[src/rtl/collision_pkg.sv]
// Shared types for trex collision detection: box record, scan states.
// Also holds default lives and the trex inner box count.
package collision_pkg;

   typedef struct packed {
      logic signed [11:0] x;
      logic signed [11:0] y;
      logic [9:0]         w;
      logic [9:0]         h;
   } collision_box_t;

   localparam int DEFAULT_LIVES       = 2;
   localparam int COLLISION_BOX_COUNT = 6;

   typedef enum logic [1:0] {
      IDLE,
      OUTER,
      INNER,
      DONE
   } detect_state_t;

   // Sign-extend a coordinate to 13 bits so edge sums cannot wrap.
   function automatic logic signed [12:0] ext13(
      input logic signed [11:0] v
   );
      return {v[11], v};
   endfunction

   // Zero-extend a size to a non-negative 13-bit signed value.
   function automatic logic signed [12:0] len13(
      input logic [9:0] v
   );
      return $signed({3'b000, v});
   endfunction

endpackage

[src/rtl/box_overlap.sv]
// Combinational axis-aligned overlap test between two collision boxes.
// Ports: a, b boxes in; overlap out (empty boxes never overlap).
module box_overlap
   import collision_pkg::*;
(
   input  collision_box_t a,
   input  collision_box_t b,
   output logic           overlap
);

   logic signed [12:0] ax0;
   logic signed [12:0] ax1;
   logic signed [12:0] ay0;
   logic signed [12:0] ay1;
   logic signed [12:0] bx0;
   logic signed [12:0] bx1;
   logic signed [12:0] by0;
   logic signed [12:0] by1;
   logic               non_empty;

   assign ax0 = ext13(a.x);
   assign ay0 = ext13(a.y);
   assign bx0 = ext13(b.x);
   assign by0 = ext13(b.y);
   assign ax1 = ax0 + len13(a.w);
   assign ay1 = ay0 + len13(a.h);
   assign bx1 = bx0 + len13(b.w);
   assign by1 = by0 + len13(b.h);

   // A zero-sized box would otherwise pass the strict edge tests.
   assign non_empty = (a.w != '0) && (a.h != '0) &&
                      (b.w != '0) && (b.h != '0);

   assign overlap = non_empty &&
                    (ax0 < bx1) && (ax1 > bx0) &&
                    (ay0 < by1) && (ay1 > by0);

endmodule

[src/rtl/collision_detector.sv]
// Scans trex boxes against obstacle boxes each tick, one pair per cycle;
// owns lives and drives trex crack/crash.
// Ports: clk, rst (sync, high), start, trex_* geometry, trex_box[],
// immune, obstacle_box[], obstacle_valid -> busy, crack, crash, lives,
// hit_index.
module collision_detector
   import collision_pkg::*;
#(
   parameter int OBSTACLE_COUNT = 3,
   parameter int LIVES          = DEFAULT_LIVES,
   parameter int TREX_BOX_COUNT = COLLISION_BOX_COUNT
) (
   input  logic                      clk,
   input  logic                      rst,
   input  logic                      start,
   input  logic signed [11:0]        trex_x,
   input  logic signed [11:0]        trex_y,
   input  logic [9:0]                trex_width,
   input  logic [9:0]                trex_height,
   input  collision_box_t            trex_box [TREX_BOX_COUNT],
   input  logic                      immune,
   input  collision_box_t            obstacle_box [OBSTACLE_COUNT],
   input  logic [OBSTACLE_COUNT-1:0] obstacle_valid,
   output logic                      busy,
   output logic                      crack,
   output logic                      crash,
   output logic [1:0]                lives,
   output logic [1:0]                hit_index
);

   localparam logic [1:0] LAST_SLOT  = 2'(OBSTACLE_COUNT - 1);
   localparam logic [2:0] LAST_BOX   = 3'(TREX_BOX_COUNT - 1);
   localparam logic [1:0] LIVES_INIT = 2'(LIVES);

   detect_state_t state;
   detect_state_t state_n;

   logic [1:0] slot;
   logic [1:0] slot_n;
   logic [2:0] box;
   logic [2:0] box_n;
   logic       hit_q;
   logic       hit_n;
   logic       crack_n;
   logic       crash_n;
   logic [1:0] lives_n;
   logic [1:0] hit_index_n;
   logic       snap_load;

   logic signed [11:0]        snap_x;
   logic signed [11:0]        snap_y;
   logic [9:0]                snap_w;
   logic [9:0]                snap_h;
   logic                      snap_immune;
   logic [OBSTACLE_COUNT-1:0] snap_valid;
   collision_box_t            snap_trex [TREX_BOX_COUNT];
   collision_box_t            snap_obs  [OBSTACLE_COUNT];

   collision_box_t outer_box;
   collision_box_t cur_obs;
   collision_box_t cur_trex;
   logic           outer_hit;
   logic           inner_hit;

   // Inputs are frozen at start so mid-scan changes cannot mix ticks.
   always_ff @(posedge clk) begin
      if (snap_load) begin
         snap_x      <= trex_x;
         snap_y      <= trex_y;
         snap_w      <= trex_width;
         snap_h      <= trex_height;
         snap_immune <= immune;
         snap_valid  <= obstacle_valid;
         snap_trex   <= trex_box;
         snap_obs    <= obstacle_box;
      end
   end

   // Outer box is inset by one pixel; narrow trex degrades to empty.
   always_comb begin
      outer_box.x = snap_x + 12'sd1;
      outer_box.y = snap_y + 12'sd1;
      outer_box.w = (snap_w >= 10'd2) ? snap_w - 10'd2 : '0;
      outer_box.h = (snap_h >= 10'd2) ? snap_h - 10'd2 : '0;
   end

   assign cur_obs  = snap_obs[slot];
   assign cur_trex = snap_trex[box];

   box_overlap u_outer (
      .a       (outer_box),
      .b       (cur_obs),
      .overlap (outer_hit)
   );

   box_overlap u_inner (
      .a       (cur_trex),
      .b       (cur_obs),
      .overlap (inner_hit)
   );

   always_ff @(posedge clk) begin
      if (rst) begin
         state     <= IDLE;
         slot      <= '0;
         box       <= '0;
         hit_q     <= 1'b0;
         crack     <= 1'b0;
         crash     <= 1'b0;
         lives     <= LIVES_INIT;
         hit_index <= '0;
      end else begin
         state     <= state_n;
         slot      <= slot_n;
         box       <= box_n;
         hit_q     <= hit_n;
         crack     <= crack_n;
         crash     <= crash_n;
         lives     <= lives_n;
         hit_index <= hit_index_n;
      end
   end

   always_comb begin
      state_n     = state;
      slot_n      = slot;
      box_n       = box;
      hit_n       = hit_q;
      crack_n     = crack;
      crash_n     = crash;
      lives_n     = lives;
      hit_index_n = hit_index;
      snap_load   = 1'b0;
      unique case (state)
         IDLE: begin
            if (start) begin
               snap_load = 1'b1;
               slot_n    = '0;
               box_n     = '0;
               hit_n     = 1'b0;
               state_n   = OUTER;
            end
         end
         OUTER: begin
            if (snap_valid[slot] && outer_hit) begin
               box_n   = '0;
               state_n = INNER;
            end else if (slot == LAST_SLOT) begin
               state_n = DONE;
            end else begin
               slot_n = slot + 2'd1;
            end
         end
         INNER: begin
            if (inner_hit) begin
               hit_n   = 1'b1;
               state_n = DONE;
            end else if (box == LAST_BOX) begin
               if (slot == LAST_SLOT) begin
                  state_n = DONE;
               end else begin
                  slot_n  = slot + 2'd1;
                  state_n = OUTER;
               end
            end else begin
               box_n = box + 3'd1;
            end
         end
         DONE: begin
            state_n = IDLE;
            // After a crash the outputs are frozen until reset.
            if (!crash) begin
               if (hit_q && !snap_immune) begin
                  hit_index_n = slot;
                  if (lives != '0) begin
                     crack_n = 1'b1;
                     lives_n = lives - 2'd1;
                  end else begin
                     crack_n = 1'b0;
                     crash_n = 1'b1;
                  end
               end else begin
                  crack_n = 1'b0;
               end
            end
         end
         default: state_n = IDLE;
      endcase
   end

   assign busy = (state != IDLE);

endmodule
[config.mk]
export PLATFORM = asap7
export DESIGN_NAME = collision_detector
export DESIGN_NICKNAME = d
export VERILOG_FILES = /design/src/rtl/collision_pkg.sv /design/src/rtl/box_overlap.sv /design/src/rtl/collision_detector.sv
export SDC_FILE = /design/constraint.sdc
export NUM_CORES = 1
export LEC_CHECK = 0
export BUFFER_PORTS_ARGS = -buffer_cell BUFx2_ASAP7_75t_R
export CORE_MARGIN = 1.5
export CORE_UTILIZATION = 35
export CORNER = WC
export CTS_BUF_LIST = BUFx8_ASAP7_75t_R
export CTS_CLUSTER_DIAMETER = 40
export DETAILED_ROUTE_END_ITERATION = 6
export GPL_TIMING_DRIVEN = 0
export REMOVE_ABC_BUFFERS = 1
export SLEW_MARGIN = 10
export SYNTH_ARGS = -nofsm -noshare
export SYNTH_HDL_FRONTEND = slang
export SYNTH_SLANG_ARGS = --single-unit
[constraint.sdc]
# times in ps, capacitances in fF
create_clock -name clk -period 2630 [get_ports clk]
set_input_delay 131.5 -clock clk [delete_from_list [all_inputs] [get_ports clk]]
set_output_delay 131.5 -clock clk [all_outputs]
set_load 3 [all_outputs]
==> results.md, run 1 <==
- Die X: about 37 um
- Core Region: about 1200 um^2
- DPL Wire Length: between 8000 and 9000 um
- Overall routed net length: approximately 11000 um
- WP buf/inv: 5
- FFs w/ async S/R, synth: 0%
- Skew final: between 10 and 15 ps
- Worst R2R End: state[1]
- Setup TNS: 0 ps
- Net count, final: approximately 4200
- CTS tree: built
- DRC Markers: 0
- Final hold vios: 0
- I/O Pins: 454
- Slowest stage cell on the critical path: DFFHQNx3
- Final GP Congestion: 0.5666
- Clock buffer depth: 3
- Synthesis Warnings: 1
- Largest net degree at the start of global routing: 42
- Worst setup path class: register to register
- N_diodes: 0
- TritonRoute pass-1 iters: 4
- Clock Latency Late Sink: approximately 140 ps
- MaxCap Viol Count: 0
- Crit path to: state[1]
- Crit path from: box[0]
- Area growth syn-to-layout: 14.25%
- Final Critical Period: ~1500 ps
- WHS: around 23 ps
- CP Data Required Time: between 2000 and 3000 ps
- Per-cell routed wire length: 2.752 um
- Fmax: ~650 MHz
- Residual antenna-violating net count after detailed routing: 0
- Worst reg-to-reg setup slack: approximately 1100 ps
- Filler cells: between 5000 and 6000
- Synthesized flop and latch total: roughly 460
- Syn Inst Count: roughly 3300
- Worst Max-Slew Pin Slew: 265.0 ps
- Clk pin slew, worst setup/hold paths: between 20 and 25 ps
- H-tree depth: 2
- Status: finished clean
- Slew margin rel.: between 15 and 20%
- Synthesized area: between 400 and 500 um^2
- DR vias: 30741
- Crit-path max FO: 28
- First-pass GRT wire length: 16280 um
- Setup repair bufs after CTS: 0
- Final worst-path cycle share: 58.39%
- CTS resizes: 0
- Multi-input logic area: between 200 and 300 um^2
- DIE AREA: approximately 1400 um^2
- Reg area: 133.7 um^2
- Unrepaired setup endpoints after global routing: false
- Vias per inst: approximately 7.5
- Initial core utilization: a little over a third
- Primary FF master, synth: DFFHQNx1
- Final setup fails: 0
- Vias in the first global route: between 20000 and 30000
- Num CTS Buffers: between 60 and 70
- CP endpoint kind: register
- Root Buffer: BUFx8
- # rows: roughly 130
- GRT Residual Overflow: 0
- Worst Hold Class: primary input to register
- Largest stage delay, worst path: 163 ps
- Pins over their slew limit: 0
- Hold buffer count at cts: 0
- Distinct cells, synth: 49
- CP cell instances: BUFx12f, BUFx16f, INVx3, BUFx16f, AND2x2, AO221x1, OA31x2, OA21x2, NOR2x1, FAx1, INVx1, AOI221x1, AOI211x1, OR3x1, AO33x2, AO221x1, AO22x1, AO22x1, AO31x2, OR3x1, NAND2x1, AND4x1, OA221x2
- Top post-synthesis cells by area: DFFHQNx1 (32%), AO21x1 (12%), NOR2x1 (7.0%), AND2x2 (6.0%), NAND2x1 (4.3%)
- Family with the most delay on the worst path: compound AO/OA/AOI/OAI gates
- Levels on crit path: 23
- Die Ht: 37.42 um
- All-Layer GR Usage: 9.325%
- DR iter-0 viols: about 780
- RR Startpoint: box[0]
- I/O Buffers: 453
- Clock sink count: ~460
- Seq/Total Area, Yosys: around 32%
- Worst EP arrival: ~1700 ps
- Share of cells above drive strength 1: between 30% and 40%
- Syn_area_per_cell: 0.1245 um^2
- Synth top area share: approximately a third
- Reg2Reg Depth: 23
- Area leader, netlist: DFFHQNx1
- Hold Crit Depth: 2
- Startpoint Class: register
## metrics by stage
stage          area, um^2  cells  setup WS, ps  utilization (%)
6_report            473.7   4074          1094            40.16
5_1_grt             473.7   4074          1046            40.16
4_1_cts             473.7   4074          1114            40.16
2_1_floorplan       395.7   3105         -1028                -
3_5_place_dp        457.0   3959          1117            38.74
3_3_place_gp        438.0   3876         -1958            37.14
## synth_stat cells, types with 7 or more instances
library cell,number
AO221x1,49
AOI22x1,18
INVx1,251
DFFHQNx1,458
BUFx12f,7
AND3x1,69
AO32x1,13
MAJx2,35
OR3x1,72
OR4x1,33
OA211x2,130
NAND2x1,205
XOR2x2,45
BUFx4f,7
XNOR2x2,81
AO22x1,18
OR2x2,50
FAx1,12
AO31x2,11
AOI211x1,24
NOR3x1,7
OA22x2,16
AND4x1,30
OA31x2,9
AO21x1,577
AOI221x1,10
OA21x2,96
OR5x1,12
AO211x2,23
OAI22x1,20
NOR2x1,331
AND5x1,9
BUFx3,26
BUFx2,179
NAND3x1,19
AND2x2,284
AOI21x1,32
OAI21x1,29
## registers in the layout (all words and copies together), names as in the netlist
| register | count |
|---|---|
| snap_w | 10 |
| snap_immune | 1 |
| crash | 1 |
| hit_index | 2 |
| lives | 2 |
| snap_obs | 132 |
| snap_x | 12 |
| snap_valid | 3 |
| hit_q | 1 |
| slot | 2 |
| box | 3 |
| snap_trex | 264 |
| snap_y | 12 |
| crack | 1 |
| state | 2 |
| snap_h | 10 |
## logic make-up (layout without fill, tap and decap cells)
kind of cell               count (synthesis)  count (layout)  share of synthesized area, %
and+or+nand+nor                         1124            1124                         24.66
AOI/OAI and AO/OA                       1096            1096                         29.29
buffers and inverters                    478             904                         7.223
DFF                                      458             458                         32.21
xor gates and xnor gates                 127             127                         4.916
adders and majority gates                 47              47                         1.699
## worst min-delay path by stage
| stage | start | end |
|---|---|---|
| after floorplan | crack | crack |
| after global placement | snap_valid[1] | snap_valid[1] |
| after detailed placement | snap_trex[172] | snap_trex[172] |
| after CTS | trex_box[232] | snap_trex[232] |
| after global routing | trex_box[186] | snap_trex[186] |
| final | trex_box[182] | snap_trex[182] |
## cell usage in the layout, fill, tap and decap left out, types with 33 or more instances in the layout
cell type	synthesis	layout
AO21x1	577	577
AO221x1	49	49
INVx1	251	267
OR4x1	33	33
OR3x1	72	72
BUFx2	179	453
DFFHQNx1	458	453
NOR2x1	331	331
NAND2x1	205	205
OR2x2	50	50
XOR2x2	45	45
OA211x2	130	130
OA21x2	96	96
BUFx8	0	84
AND2x2	284	284
MAJx2	35	35
AND3x1	69	68
XNOR2x2	81	81
## cell type report
class | instances | area share [%]
Tap cell | 318 | 1.958
Timing Repair Buffer | 536 | 10.90
Clock inverter | 31 | 0.4186
Clock buffer | 84 | 3.103
Sequential cell | 458 | 28.23
Multi-Input combinational cell | 2394 | 53.03
Inverter | 253 | 2.361
## worst register-to-register path: stages, from the launching register on
cell,delay [ps]
DFFHQNx3,163
BUFx12f,58
BUFx16f,50
INVx3,79
BUFx16f,64
AND2x2,138
AO221x1,147
OA31x2,57
OA21x2,43
NOR2x1,25
FAx1,34
INVx1,31
AOI221x1,42
AOI211x1,48
OR3x1,61
AO33x2,68
AO221x1,53
AO22x1,42
AO22x1,43
AO31x2,35
OR3x1,85
NAND2x1,62
AND4x1,57
OA221x2,33
## per-layer routing
metal / up-vias / wire length (um) / track usage (%)
M5: 2 / 621 / 3.249
M7: - / 0 / 0
M3: 1454 / 4900 / 17.41
M6: 2 / 0 / 0
M1: 12244 / - / -
M2: 16656 / 4638 / 21.88
M4: 383 / 1051 / 3.270
Power of run 1 is left out: the tool's default activity adds up to more than one toggle a clock period on the data nets, which glitch-free logic cannot reach.
==> inputs of run 2 (changes only) <==
==> constraint.sdc (replaced) <==
# times in ps, capacitances in fF
create_clock -name clk -period 1445 [get_ports clk]
set_input_delay 72.25 -clock clk [delete_from_list [all_inputs] [get_ports clk]]
set_output_delay 72.25 -clock clk [all_outputs]
set_load 3 [all_outputs]
==> results.md, run 2 (synthesized netlist as in run 1, its figures left out) <==
- Status: finished clean
- # rows: between 100 and 150
- N_diodes: 0
- DR iter-0 viols: 797
- Clock Latency Late Sink: 143 ps
- Fmax: about 700 MHz
- H-tree depth: 2
- Reg with most FFs: snap_trex
- WHS: ~13 ps
- CP endpoint kind: register
- Family with the most delay on the worst path: compound AO/OA/AOI/OAI gates
- Final worst-path cycle share: a little over nine tenths
- Die X: between 30 and 40 um
- Core Region: 1180 um^2
- I/O Buffers: roughly 450
- Startpoint Class: register
- Overall routed net length: ~12000 um
- Final GP Congestion: between 0.5 and 0.6
- Final hold vios: 0
- TritonRoute pass-1 iters: 5
- Final setup fails: 0
- Area growth syn-to-layout: 26.73%
- Worst reg-to-reg setup slack: 49 ps
- Skew final: between 10 and 15 ps
- Core Util, Final: 44.54%
- Num CTS Buffers: 61
- Final Critical Period: ~1400 ps
- DR vias: approximately 34000
- Clk pin slew, worst setup/hold paths: between 20 and 25 ps
- WP buf/inv: 8
- Initial core utilization: a little over a third
- Worst setup path class: register to register
- MaxCap Viol Count: 0
- Pins over their slew limit: 0
- Largest regs: snap_trex: 264 flops, snap_obs: 132 flops
- Worst EP arrival: between 1500 and 2000 ps
- Clock buffer depth: 3
- Net count, final: between 4000 and 5000
- DIE AREA: 1400 um^2
- DRC Markers: 0
- Crit-path max FO: 31
- Die Ht: between 30 and 40 um
- All-Layer GR Usage: roughly a tenth
- Largest register FFs: around 260
- Clock sink count: between 400 and 500
- Per-cell routed wire length: around 2.4 um
- First-pass GRT wire length: about 17000 um
- CTS tree: built
- Largest net degree at the start of global routing: between 40 and 50
- Slew margin rel.: between 30% and 40%
- DP Area: about 460 um^2
- DPL Wire Length: ~8900 um
- Worst Max-Slew Pin Slew: 199.0 ps
- Slowest stage cell on the critical path: DFFHQNx3
- Largest stage delay, worst path: roughly 140 ps
- GRT Residual Overflow: 0
- I/O Pins: around 450
- Unrepaired setup endpoints after global routing: false
- Most common cell after layout, fill and taps aside: BUFx2
- Final Cell Area: roughly 530 um^2
- CP Data Required Time: around 1600 ps
- Share of cells above drive strength 1: a little under 50%
- Vias in the first global route: between 30000 and 40000
- Root Buffer: BUFx8
- Worst Hold Class: primary input to register
- Vias per inst: approximately 7.2
- Residual antenna-violating net count after detailed routing: 0
- Commonest cells after routing, fill and taps aside: BUFx2 (1160), AO21x1 (577), DFFHQNx1 (453), NOR2x1 (331), AND2x2 (283)
-- run 2: path summary, 6_finish.rpt --
| path | startpoint | to | cells after the start |
|---|---|---|---|
| min | trex_box[226] | snap_trex[226] | 4 |
| min reg2reg | snap_trex[45] | snap_trex[45] | 2 |
| max | slot[0] | box[0] | 26 |
| max reg2reg | slot[0] | box[0] | 26 |
-- run 2: final cells by class --
| type | count | area, um^2 |
|---|---|---|
| fill | 5786 | 654.1 |
| clock inverter | 31 | 1.983 |
| sequential | 458 | 133.7 |
| inverter | 253 | 11.18 |
| tap | 318 | 9.273 |
| multi-input combinational | 2394 | 251.3 |
| clock buffer | 84 | 14.70 |
| timing repair buffer | 1244 | 103.3 |
-- run 2: metal layers --
layer	vias up	global-route usage [%]	wire length [um]
M1	13660	-	-
M2	18555	22.93	4779
M3	1713	19.42	5426
M4	357	2.355	1004
M5	6	2.659	501
M6	4	0	0
M7	-	0	0
-- run 2: tightest hold or removal path, cell delays in order --
cell    delay [ps]
BUFx2           23
BUFx2           26
AND2x2          28
AO21x1          26
-- run 2: repair_timing --
item / CTS / global route
setup buffers: 2 / 5
hold buffers: 699 / 2
endpoints found under the hold margin: 447 / 2
gates resized for setup: 2 / 1
setup endpoints to repair: 7 / 7
pin swaps: 1 / 1
-- run 2: stage by stage --
| step | setup WS [ps] | std cells | setup TNS (ps) |
|---|---|---|---|
| 6_report | 49.33 | 4782 | 0 |
| 5_1_grt | 2.719 | 4782 | 0 |
| 4_1_cts | 10.81 | 4775 | 0 |
| 3_5_place_dp | -68.05 | 3959 | -360.4 |
| 3_3_place_gp | -3143 | 3876 | -1298840 |
| 2_1_floorplan | -2213 | 3105 | -923628 |
Power of run 2 is left out for the same reason.
